File: src/rtl/lc3b_types.sv
// Shared LC-3b core types: reservation-station numbering and CDB arbitration constants.
package lc3b_types;

  localparam int NUM_STATIONS     = 8;
  localparam int RS_SEL_W         = $clog2(NUM_STATIONS);
  localparam int CDB_STARVE_LIMIT = 4;

  // Global station numbering: ALU stations first, then AGU, then control-flow.
  localparam int RS_ALU_FIRST = 0;
  localparam int RS_ALU_LAST  = 3;
  localparam int RS_AGU_FIRST = 4;
  localparam int RS_AGU_LAST  = 5;
  localparam int RS_CF_FIRST  = 6;
  localparam int RS_CF_LAST   = 7;

  typedef logic [RS_SEL_W-1:0] lc3b_rs_sel;

endpackage

File: src/rtl/rr_priority_pick.sv
// Combinational rotating priority search: first set request at or after start, wrapping.
module rr_priority_pick #(
  parameter int N = 8,
  parameter int W = $clog2(N)
) (
  input  logic [N-1:0] req,
  input  logic [W-1:0] start,
  output logic         found,
  output logic [W-1:0] idx
);

  always_comb begin
    logic [W-1:0] cand;
    found = 1'b0;
    idx   = '0;
    cand  = '0;
    // Walk from farthest to nearest so the closest hit to start wins.
    for (int k = N - 1; k >= 0; k--) begin
      cand = W'((int'(start) + k) % N);
      if (req[cand]) begin
        found = 1'b1;
        idx   = cand;
      end
    end
  end

endmodule

File: src/rtl/cdb_arbiter.sv
// Registered round-robin CDB arbiter: LSQ-first priority with a starvation override for stations.
module cdb_arbiter
  import lc3b_types::*;
#(
  parameter int NUM_REQ      = NUM_STATIONS,
  parameter int SEL_W        = $clog2(NUM_REQ),
  parameter int STARVE_LIMIT = CDB_STARVE_LIMIT
) (
  input  logic               clk,
  input  logic               reset,
  input  logic               flush,
  input  logic [NUM_REQ-1:0] complete,
  input  logic               lsq_req,
  output logic [SEL_W-1:0]   selection,
  output logic               sel_load,
  output logic               lsq_grant,
  output logic               starved
);

  localparam int CNT_W = $clog2(STARVE_LIMIT + 1);

  logic [SEL_W-1:0]   selection_q, selection_d;
  logic               sel_load_q, sel_load_d;
  logic               lsq_grant_q, lsq_grant_d;
  logic               starved_q, starved_d;
  logic [SEL_W-1:0]   rr_ptr_q, rr_ptr_d;
  logic [CNT_W-1:0]   starve_cnt_q, starve_cnt_d;
  logic [NUM_REQ-1:0] mask_q, mask_d;

  logic [NUM_REQ-1:0] eff_st;
  logic               eff_lsq;
  logic               st_found;
  logic [SEL_W-1:0]   st_idx;
  logic               grant_st, grant_lsq;

  // A requester is still high during its own grant cycle; keep it out of this edge.
  assign eff_st  = complete & ~mask_q;
  assign eff_lsq = lsq_req & ~lsq_grant_q;

  rr_priority_pick #(.N(NUM_REQ), .W(SEL_W)) u_pick (
    .req   (eff_st),
    .start (rr_ptr_q),
    .found (st_found),
    .idx   (st_idx)
  );

  always_comb begin
    grant_st     = st_found && (starved_q || !eff_lsq);
    grant_lsq    = eff_lsq && !grant_st;
    selection_d  = '0;
    sel_load_d   = 1'b0;
    lsq_grant_d  = 1'b0;
    mask_d       = '0;
    rr_ptr_d     = rr_ptr_q;
    starve_cnt_d = starve_cnt_q;
    if (flush) begin
      starve_cnt_d = '0;
    end else begin
      sel_load_d  = grant_st;
      lsq_grant_d = grant_lsq;
      if (grant_st) begin
        selection_d    = st_idx;
        mask_d[st_idx] = 1'b1;
        rr_ptr_d       = (st_idx == SEL_W'(NUM_REQ - 1)) ? '0 : st_idx + 1'b1;
      end
      if (grant_st || !st_found)
        starve_cnt_d = '0;
      else if (grant_lsq && starve_cnt_q != CNT_W'(STARVE_LIMIT))
        starve_cnt_d = starve_cnt_q + 1'b1;
    end
    starved_d = (starve_cnt_d == CNT_W'(STARVE_LIMIT));
  end

  always_ff @(posedge clk or posedge reset) begin
    if (reset) begin
      selection_q  <= '0;
      sel_load_q   <= 1'b0;
      lsq_grant_q  <= 1'b0;
      starved_q    <= 1'b0;
      rr_ptr_q     <= '0;
      starve_cnt_q <= '0;
      mask_q       <= '0;
    end else begin
      selection_q  <= selection_d;
      sel_load_q   <= sel_load_d;
      lsq_grant_q  <= lsq_grant_d;
      starved_q    <= starved_d;
      rr_ptr_q     <= rr_ptr_d;
      starve_cnt_q <= starve_cnt_d;
      mask_q       <= mask_d;
    end
  end

  assign selection = selection_q;
  assign sel_load  = sel_load_q;
  assign lsq_grant = lsq_grant_q;
  assign starved   = starved_q;

endmodule

File: config.mk
export PLATFORM = ihp-sg13g2
export DESIGN_NAME = cdb_arbiter
export DESIGN_NICKNAME = d
export VERILOG_FILES = /design/src/rtl/lc3b_types.sv /design/src/rtl/rr_priority_pick.sv /design/src/rtl/cdb_arbiter.sv
export SDC_FILE = /design/constraint.sdc
export NUM_CORES = 1
export LEC_CHECK = 0
export ABC_AREA = 1
export BUFFER_PORTS_ARGS = -buffer_cell sg13g2_buf_2
export CAP_MARGIN = 20
export CORE_MARGIN = 35
export CORE_UTILIZATION = 54
export CTS_CLUSTER_DIAMETER = 60
export DETAILED_ROUTE_END_ITERATION = 8
export PLACE_DENSITY = 0.75
export SLEW_MARGIN = 10
export SYNTH_ARGS = -nofsm -noshare
export SYNTH_HDL_FRONTEND = slang
export SYNTH_HIERARCHICAL = 1
export SYNTH_SLANG_ARGS = --single-unit
File: constraint.sdc
create_clock -name clk -period 2.3 [get_ports clk]
set_input_delay 0.46 -clock clk [delete_from_list [all_inputs] [get_ports clk]]
set_output_delay 0.46 -clock clk [all_outputs]
set_load 0.05 [all_outputs]
# == Yosys cells after proc, flatten, opt, wreduce, memory -nomap -nowiden ==
# Index checks and enable logic that the tools add are counted.
# totals
out_inout_bits,6
wordCells,88
reg_bits,20
inputBits,12
# op_classes
add_sub_neg,9
n_mux,44
eq_ne,3
magnitude_cmp,10
n_reduce_logical,10
bitwise_logic,5
# ops
operator,count
3-bit two-way mux,14
"3-bit by 4-bit less-than comparator with 1-bit output, second input constant",9
1-bit binary-select mux with 3-bit select,8
1-bit two-way mux,19
8-bit two-way mux,2
"3-bit adder, second input constant",4
"3-bit by 1-bit adder with 3-bit output, second input constant",3
8-bit AND,1
8-bit inverter,1
"3-bit by 2-bit adder with 3-bit output, second input constant",2
"3-bit == test, second input constant",2
1-bit logical AND,4
1-bit demux with 3-bit select,1
"3-bit by 1-bit greater-or-equal comparator with 1-bit output, second input constant",1
1-bit logical NOT,3
"3-bit != test, second input constant",1
1-bit logical OR,2
1-bit inverter,2
2-bit AND reduction,1
1-bit AND,1

# == Logic depth before layout (Yosys ltp) ==
# Gate-level depths: netlist (run 1).
# logic_depth
word_depth,20
depth_mapped,20
mapped_depth_nobuf,20

# == Hierarchy ==
# The synthesis (run 1) kept the hierarchy.
# by_module_without_submodules
mod,cells_per_inst,seq_area_each_um2,n_inst,area_per_inst_um2
cdb_arbiter,84,979.8,1,1527.7
rr_priority_pick,142,0.0,1,1186.6

# == Worst setup path before layout (run 1) ==
# No wires, ideal clock.
# synth_path
kind,input to register
from,input complete[6]
to,register rr_ptr_q[2]
arrival_ns,1.639
required_ns,2.177
setup_time_ns,0.123
n_path_buf,0
slack_ns,0.537
stages,20
path_cell_list,nor2b_1 inv_1 nand2_1 nand2_1 nand2_1 nand2_2 nor2_1 nor2_1 nor2_1 nand2_1 nand2_1 nand2_1 nand2_1 nand2_1 nand2_1 nand2_1 nand2_1 nand2_1 xnor2_1 a21oi_1
# synth_via
elab_chain_len,13
elab_cells_between_ends,38
cone_classes,1 x add/sub; 1 x eq/ne; 33 x mux; 1 x bitwise; 2 x reduce/logical
# synth_rtl
item,line_no,rtl
"start, declared",cdb_arbiter.sv:12,"input logic [NUM_REQ-1:0] complete,"
8-bit AND (*),cdb_arbiter.sv:37,assign eff_st = complete & ~mask_q;
1-bit binary-select mux with 3-bit select,rr_priority_pick.sv:20,if (req[cand]) begin
1-bit two-way mux (implied by the code),rr_priority_pick.sv:20,
3-bit two-way mux (7 in series),rr_priority_pick.sv:20,
3-bit two-way mux (*),rr_priority_pick.sv:20,
named net st_idx[1],cdb_arbiter.sv:33,logic [SEL_W-1:0] st_idx;
3-bit by 1-bit adder with 3-bit output / 3-bit == test (equally long branches),cdb_arbiter.sv:64,rr_ptr_d = (st_idx == SEL_W'(NUM_REQ - 1)) ? '0 : st_idx + 1'b1;
3-bit two-way mux (*),cdb_arbiter.sv:64,
"end signal, assigned",cdb_arbiter.sv:88,rr_ptr_q <= rr_ptr_d;
"end, declared",cdb_arbiter.sv:26,"logic [SEL_W-1:0] rr_ptr_q, rr_ptr_d;"
# Mark *: on every way through the listed nets, which the timed path passes. The rest lies on a longest branch. The select of a mux whose other input is x is not followed.
# A chain may end at the register's enable or synchronous reset.

# == Final worst setup path (run 1) ==
# layout_path
from,register rr_ptr_q[0]
to,register rr_ptr_q[2]
# layout_via
elab_chain_len,13
elab_cells_between_ends,44
cone_classes,8 x add/sub; 1 x eq/ne; 33 x mux; 2 x reduce/logical
# layout_rtl
item,line_no,rtl
3-bit adder,rr_priority_pick.sv:19,cand = W'((int'(start) + k) % N);
1-bit binary-select mux with 3-bit select,rr_priority_pick.sv:20,
1-bit two-way mux (implied by the code),rr_priority_pick.sv:20,
3-bit two-way mux (7 in series),rr_priority_pick.sv:20,
3-bit two-way mux (*),rr_priority_pick.sv:20,
named net st_idx[0],cdb_arbiter.sv:33,
3-bit by 1-bit adder with 3-bit output / 3-bit == test (equally long branches),cdb_arbiter.sv:64,
3-bit two-way mux (*),cdb_arbiter.sv:64,
# Marked as above.

==> metrics.cfg, run 1 <==
[clocking]
path_clk_slew_ps=40
root_buffer=buf_4
insertion_delay_ps=180
numClockSinks=20
cts_tree=done
cts_buffers=5
cts_resized=0
clk_path_buf_depth=2
post-cts-setup-buffers=0
cts_hold_buf=0
htreeDepth=2

[global_routing]
grt_start_max_net_pins=9
use_metal2_pct=8.92
grt_pass1_wl_um=8020
grt-busiest-layer=Metal2
grt_util_metal3_pct=5.52
grtUsageTotal_pct=3.52
grt_use_metal4_pct=0
antenna_found_initial=0
globalRouteOverflowTotal=0
grt_pass1_vias=1397

[placement]
port_buffers=17
dp_hpwl_um=4160
place_inst=247
gp_congestion=0.483

[synthesis]
synth_area_leaders=dfrbpq_1 36%, nand2_1 16%, nor2_1 8.0%
synth_seq_cells=20
synth_common_cells=61 x nand2_1, 30 x nor2_1, 29 x inv_1
synth_seq_area_share_pct=36.1
synth_most_common_cell=nand2_1
synthCells=226
synth_top_area_share_pct=36.1
synth_nets=238
synth.distinct_cells=22
synth_ff_type=dfrbpq_1
synth_warnings=4
syn-cell-area_mm2=0.00271
synth.avg_cell_area_um2=12.0
yosys.area.top_type=dfrbpq_1

[hold_path]
min_from=lsq_grant
hold_path_class=reg2reg
min_to=lsq_grant
hold_path_depth=3

[sta]
setup_tns_ps=0
relSlewSlack_pct=89.2
report.final.slew_viol_count=0
drv_fanout=0
min_period_ps=2020
worstMarginPinSlew_ps=271
finalSetupViolations=0
fin_crit_sh_pct=87.6
hold_ws_ps=359
rsz0062_at_grt=no
finalHoldViolCount=0
skew_ps=3.47
fmax_mhz=496

[route]
vias=1418
drc=0
drtAntennaViolNets=0
routed_wl_um=4970
drt_iter0_markers=63
wl_per_cell_um=19.7
firstDrtPassIters=4
via_per_inst=5.63

[setup_path]
crit_type=reg2reg
cp_slowest_cell=dfrbpq_1
critPathMaxFanout=8
slowest_delay_ps=300
cpMostUsedCell=nand2_1
r2r_slack_ps=280
critical_path_required_ps=2360
rr_endpoint=rr_ptr_q[2]
crit_path_end_kind=flop
cp-start-kind=flop
path_cells=buf_1 > nand2_1 > nand3_1 > nand3_1 > nand2_1 > inv_1 > o21ai_1 > nand2_1 > a21o_1 > a22oi_1 > nand2_1 > xnor2_1 > a21oi_1
crit_buf_inv=2
r2r_cells=13
crit_family=simple AND/OR/NAND/NOR gates
r2r_start=rr_ptr_q[0]
arrival_ps=2080

[job]
timing.max_cap.violations=0

[floorplan]
io_pins=18
die_w_um=141
start_util_pct=56.5
dieArea_mm2=0.0199
row_count=18
die_h_um=141
core_area_mm2=0.00480
taps=0

[cells_and_area]
final_nets=266
antenna_cells=0
area_delta_synth_final_pct=7.62
drive_above_1_share_pct=14.7
stdcell_count=252
post-route-util_pct=60.8

[run_status]
outcome=completed

==> registers in the layout (all words and copies together) (netlist names) <==
| signal | flops |
|---|---|
| selection | 3 |
| lsq_grant | 1 |
| starved | 1 |
| starve_cnt_q | 3 |
| sel_load | 1 |
| rr_ptr_q | 3 |
| mask_q | 8 |
==> final cells by class <==
type	instances	area [um2]
clock buffer	5	72.6
fill	294	1880
inverter	31	172
multi-input combinational	172	1490
sequential	20	980
timing repair buffer	24	205
==> cell families (layout without fill, tap and decap cells) <==
kind of cell	Yosys count	in the layout	share of synthesized area, %
buf+inv	34	60	8.96
flops	20	20	36.1
simple gates	153	153	47.0
xor+xnor	7	7	3.74
compound gates	12	12	4.21
==> worst reg2reg max path: stages, from the launching register on <==
cell and delay (ps):
dfrbpq_1 300, buf_1 200, nand2_1 130, nand3_1 80
nand3_1 130, nand2_1 90, inv_1 60, o21ai_1 90
nand2_1 60, a21o_1 120, a22oi_1 220, nand2_1 220
xnor2_1 130, a21oi_1 70
==> through the flow <==
step	instance area, um2	worst slack (ps)
after global routing	2920	80.1
after detailed placement	2850	147
final	2920	284
after global placement	2850	171
after CTS	2920	306
after floorplan	2710	537
==> layer usage <==
layer	share of wire [%]	vias up	wire length, um
Metal2	56	631	2780
Metal3	42	18	2100
Metal4	2.0	0	98
Metal1	-	769	-
Metal5	0	-	0
==> worst max-delay path by stage <==
stage / start / endpoint / cells past startpoint
after global routing: rr_ptr_q[0] / rr_ptr_q[2] / 13
after CTS: rr_ptr_q[0] / rr_ptr_q[2] / 13
final: rr_ptr_q[0] / rr_ptr_q[2] / 13
after detailed placement: complete[1] / rr_ptr_q[2] / 14
after global placement: complete[1] / rr_ptr_q[2] / 14
after floorplan: complete[6] / rr_ptr_q[2] / 20
==> cells in the final DEF, fill, tap and decap left out <==
master	n
a21o_1	1
a21oi_1	5
a22oi_1	1
and3_1	3
buf_1	7
buf_2	17
buf_4	5
dfrbpq_1	20
inv_1	29
inv_2	2
nand2_1	61
nand2_2	5
nand2b_1	4
nand2b_2	2
nand3_1	18
nand4_1	3
nor2_1	30
nor2_2	5
nor2b_1	14
nor3_1	7
nor3_2	1
o21ai_1	5
xnor2_1	6
xor2_1	1
Power of run 1 is not shown: default switching activity piles up to over one toggle a cycle in this logic, so the estimate is an artifact.
==> run 2, diff against run 1 <==
==> constraint.sdc (replaced) <==
create_clock -name clk -period 2.1 [get_ports clk]
set_input_delay 0.42 -clock clk [delete_from_list [all_inputs] [get_ports clk]]
set_output_delay 0.42 -clock clk [all_outputs]
set_load 0.05 [all_outputs]
==> metrics.cfg, run 2 (synthesis gave the netlist of run 1 again) <==
[run_status]
outcome=completed

[sta]
finalSetupViolations=0  ; unchanged
drv_fanout=0  ; unchanged
finalHoldViolCount=0  ; unchanged
rsz0062_at_grt=no
report.final.slew_viol_count=0  ; unchanged
skew_ps=3.58  ; +0.108 ps
fmax_mhz=532  ; +7.3%
worstMarginPinSlew_ps=290  ; +18.9 ps
fin_crit_sh_pct=89.5  ; +1.8 points
setup_tns_ps=0  ; unchanged
relSlewSlack_pct=88.4  ; -0.76 points
min_period_ps=1880  ; -137 ps

[floorplan]
io_pins=18  ; unchanged
row_count=18  ; unchanged
dieArea_mm2=0.0199  ; unchanged
core_area_mm2=0.00480  ; unchanged
taps=0  ; unchanged
die_h_um=141  ; unchanged
die_w_um=141  ; unchanged
start_util_pct=56.5  ; unchanged

[placement]
dp_hpwl_um=4060  ; -2.5%
gp_congestion=0.483  ; -0.17%
port_buffers=17  ; unchanged

[global_routing]
antenna_found_initial=0  ; unchanged
grt_pass1_wl_um=7850  ; -2.1%
grtUsageTotal_pct=3.35  ; -0.17 points
grt_start_max_net_pins=9  ; unchanged
grt_pass1_vias=1435  ; +2.7%
globalRouteOverflowTotal=0  ; unchanged

[clocking]
cts_resized=0  ; unchanged
insertion_delay_ps=180  ; about the same
cts_hold_buf=0  ; unchanged
htreeDepth=2  ; unchanged
cts_buffers=5  ; unchanged
root_buffer=buf_4
cts_tree=done
clk_path_buf_depth=2  ; unchanged
path_clk_slew_ps=40  ; about the same
numClockSinks=20  ; unchanged
post-cts-setup-buffers=0  ; unchanged

[route]
metal2_length_um=2730  ; -1.7%
wl_metal4_um=128  ; +31%
drt_iter0_markers=85  ; +35%
drc=0  ; unchanged
vias=1438  ; +1.4%
metal3_length_um=2000  ; -4.6%
via_per_inst=5.62  ; -0.17%
routed_wl_um=4860  ; -2.3%
firstDrtPassIters=4  ; unchanged
wl_per_cell_um=19.0  ; -3.8%
drtAntennaViolNets=0  ; unchanged

[cells_and_area]
drive_above_1_share_pct=15.2  ; +0.55 points
largest_reg_flops=8  ; unchanged
layout_commonest_cell=nand2_1
antenna_cells=0  ; unchanged
final_nets=270  ; +1.5%
top_register=mask_q
post-route-util_pct=61.5  ; +0.68 points
area_delta_synth_final_pct=8.82
mostFrequentLayoutCells=61 x nand2_1, 30 x nor2_1, 29 x inv_1

[setup_path]
critPathMaxFanout=8  ; unchanged
cp_slowest_cell=dfrbpq_1
path_cells=buf_2 > buf_1 > nand2_1 > nand2_1 > nand2_1 > nand3_1 > nand2_2 > nor2_2 > nand2_1 > nand2_1 > nand2_1 > nand2_1 > nand2_1 > nand2_1 > nand2_1 > nand2_1 > nand2_1 > xnor2_1 > a21oi_1
critical_path_required_ps=2160  ; -200 ps
crit_path_end_kind=flop
cpMostUsedCell=nand2_1
cp-start-kind=flop
arrival_ps=1940  ; -140 ps
crit_type=reg2reg
slowest_delay_ps=240  ; -60 ps

[job]
timing.max_cap.violations=0  ; unchanged

[hold_path]
hold_path_class=reg2reg

==> run 2: cell count changes in the layout (fill, tap and decap cells not counted), sizes merged <==
cell and delta:
buf +4
==> run 2: through the flow <==
| stage | setup slack [ps] | hold slack (ps) | area, um2 | std cells |
|---|---|---|---|---|
| 6_report | 222 | 358 | 2950 | 256 |
| 5_1_grt | 6.32 | 352 | 2950 | 256 |
| 2_1_floorplan | 377 | 297 | 2710 | 226 |
| 4_1_cts | 171 | 357 | 2950 | 256 |
| 3_5_place_dp | 88.8 | 348 | 2880 | 251 |
| 3_3_place_gp | 114 | 339 | 2880 | 251 |
==> run 2: critical path, delay by kind of cell (launching register included) <==
kind / cells / cell delay [ps]
compound gates: 1 / 80
xor+xnor: 1 / 130
buf+inv: 2 / 280
flops: 1 / 240
simple gates: 15 / 1050
==> run 2: layer usage <==
layer | vias to the layer above | track usage (%) | share of wire (%)
Metal1 | 776 | - | -
Metal2 | 637 | 8.94 | 56
Metal3 | 25 | 4.88 | 41
Metal4 | 0 | 0 | 2.6
Metal5 | - | 0 | 0
==> run 2: layout make-up <==
cell class | count | area [um2]
Fill cell | 272 | 1850
Multi-Input combinational cell | 172 | 1490
Sequential cell | 20 | 980
Timing Repair Buffer | 28 | 238
Inverter | 31 | 172
Clock buffer | 5 | 72.6
==> run 2: path summary, 6_finish.rpt <==
kind                            depth (start not counted)         from           end  slack [ps]
worst max-delay path                                   19  rr_ptr_q[0]   rr_ptr_q[2]         220
worst min-delay path                                    3    lsq_grant     lsq_grant         360
worst max register to register                         19  rr_ptr_q[0]   rr_ptr_q[2]         220
worst min register to register                          3    lsq_grant     lsq_grant         360
max in group asynchronous                               4        reset  selection[2]        1120
min in group asynchronous                               2        reset   rr_ptr_q[1]         530
Power of run 2 is left out for the same reason.
==> run 3, diff against run 2 <==
--- a/config.mk
+++ b/config.mk
@@ -9,10 +9,9 @@
 export BUFFER_PORTS_ARGS = -buffer_cell sg13g2_buf_2
 export CAP_MARGIN = 20
 export CORE_MARGIN = 35
-export CORE_UTILIZATION = 54
+export CORE_UTILIZATION = 25
 export CTS_CLUSTER_DIAMETER = 60
 export DETAILED_ROUTE_END_ITERATION = 8
-export PLACE_DENSITY = 0.75
 export SLEW_MARGIN = 10
 export SYNTH_ARGS = -nofsm -noshare
 export SYNTH_HDL_FRONTEND = slang
==> metrics.cfg, run 3 (synthesis gave the netlist of run 1 again) <==
[run_status]
outcome=completed

[setup_path]
arrival_ps=1910  ; -30 ps
cp-start-kind=primary input
path_cells=buf_2 > nor2b_1 > inv_1 > nand2_1 > nand2_1 > nand2_1 > nand2_2 > nor2_1 > nor2_1 > nor2_1 > nand2_1 > nand2_1 > nand2_1 > nand2_1 > nand2_1 > nand2_1 > nand2_1 > nand2_1 > nand2_1 > xnor2_1 > a21oi_1
critPathMaxFanout=6  ; -2
critical_path_required_ps=2160  ; about the same
crit_type=in2reg
cp_slowest_cell=nand2_1
crit_buf_inv=2  ; unchanged
crit_path_end_kind=flop
slowest_delay_ps=150  ; -90 ps
crit_family=simple AND/OR/NAND/NOR gates
cpMostUsedCell=nand2_1

[clocking]
root_buffer=buf_4
path_clk_slew_ps=40  ; about the same
insertion_delay_ps=180  ; about the same
clk_path_buf_depth=2  ; unchanged
cts_tree=done
htreeDepth=2  ; unchanged
numClockSinks=20  ; unchanged
cts_buffers=5  ; unchanged

[floorplan]
row_count=26  ; +8
core_area_mm2=0.0102  ; +110%
start_util_pct=26.5  ; -30 points
dieArea_mm2=0.0303  ; +53%
io_pins=18  ; unchanged
taps=0  ; unchanged
die_h_um=174  ; +24%
die_w_um=174  ; +24%

[cells_and_area]
final_nets=270  ; unchanged
area_delta_synth_final_pct=8.82  ; unchanged
drive_above_1_share_pct=15.2  ; unchanged
top_register=mask_q
largest_reg_flops=8  ; unchanged
stdcell_count=256  ; unchanged
mostFrequentLayoutCells=61 x nand2_1, 30 x nor2_1, 29 x inv_1
layout_commonest_cell=nand2_1
antenna_cells=0  ; unchanged

[global_routing]
antenna_found_initial=0  ; unchanged
globalRouteOverflowTotal=0  ; unchanged
grt_start_max_net_pins=9  ; unchanged
grt_pass1_wl_um=8010  ; +2.1%
grt_pass1_vias=1337  ; -6.8%
grtUsageTotal_pct=2.28  ; -1.1 points

[placement]
gp_congestion=0.473  ; -2.1%
port_buffers=17  ; unchanged
place_inst=250  ; -0.40%
dp_hpwl_um=4270  ; +5.2%
preCtsSetupSlack_ps=41.0  ; -47.8 ps

[sta]
worstMarginPinSlew_ps=276  ; -13.5 ps
drv_fanout=0  ; unchanged
rsz0062_at_grt=no
relSlewSlack_pct=89.0  ; +0.54 points
report.final.slew_viol_count=0  ; unchanged
fin_crit_sh_pct=88.2  ; -1.2 points
finalSetupViolations=0  ; unchanged
finalHoldViolCount=0  ; unchanged
fmax_mhz=540  ; +1.4%
setup_tns_ps=0  ; unchanged
timing.final.ws_setup_ps=247  ; +25.3 ps
skew_ps=4.07  ; +0.493 ps
min_period_ps=1850  ; -25.3 ps

[route]
wl_per_cell_um=19.6  ; +3.1%
via_per_inst=5.67  ; +0.90%
vias=1451  ; +0.90%
firstDrtPassIters=4  ; unchanged
drc=0  ; unchanged
drt_iter0_markers=51  ; -40%
routed_wl_um=5010  ; +3.1%
drtAntennaViolNets=0  ; unchanged

[hold_path]
hold_path_class=in2reg

[job]
timing.max_cap.violations=0  ; unchanged

## run 3: cell types whose count changed in the layout (fill, tap and decap cells not counted)
cell / delta
dfrbpq_1: -2
dfrbpq_2: +2
buf_2: -2
buf_1: +2
## run 3: final cells by class
type | instances | area, um2
multi-input cells | 172 | 1490
clock buffers | 5 | 72.6
inverters | 31 | 172
flip-flops and latches | 20 | 983
fillers | 728 | 7280
repair buffers | 28 | 234
## run 3: final timing paths
kind	start	cells after the start	endpoint	slack, ps
worst min register to register	lsq_grant	3	lsq_grant	360
max in group asynchronous	reset	3	sel_load	1260
worst min-delay path	flush	2	lsq_grant	360
worst max-delay path	complete[4]	21	rr_ptr_q[2]	250
min in group asynchronous	reset	2	selection[1]	550
worst max register to register	rr_ptr_q[0]	20	rr_ptr_q[2]	270
## run 3: per-stage QoR
| step | hold slack (ps) | instance area (um2) | util, % |
|---|---|---|---|
| 6_report | 356 | 2950 | 28.9 |
| 5_1_grt | 342 | 2950 | 28.9 |
| 4_1_cts | 351 | 2940 | 28.7 |
| 3_5_place_dp | 354 | 2870 | 28.0 |
| 3_3_place_gp | 346 | 2870 | 28.0 |
| 2_1_floorplan | 297 | 2710 | - |
## run 3: timing repair
item,CTS,global route
hold buffers,0,0
gates resized for setup,0,2
endpoints found under the setup margin,0,5
setup buffers,0,1
## run 3: worst reg2reg max path, stage by stage (launching register included)
cell      delay (ps)
dfrbpq_2         230
buf_1            130
inv_2             90
nand2_1           50
nand2_1           70
nand2_1           50
nand2_2           80
nor2_1           100
nor2_1            60
nor2_1            80
nand2_1           60
nand2_1           40
nand2_1           50
nand2_1           40
nand2_1           50
nand2_1           40
nand2_1           40
nand2_1          100
nand2_1          150
xnor2_1          130
a21oi_1           70
## run 3: layer usage
metal / up-vias / global-route usage (%) / wire length (um)
Metal1: 774 / - / -
Metal2: 631 / 6.71 / 2850
Metal3: 46 / 2.81 / 1920
Metal4: 0 / 0 / 236
Metal5: - / 0 / 0
Power of run 3 is left out for the same reason.
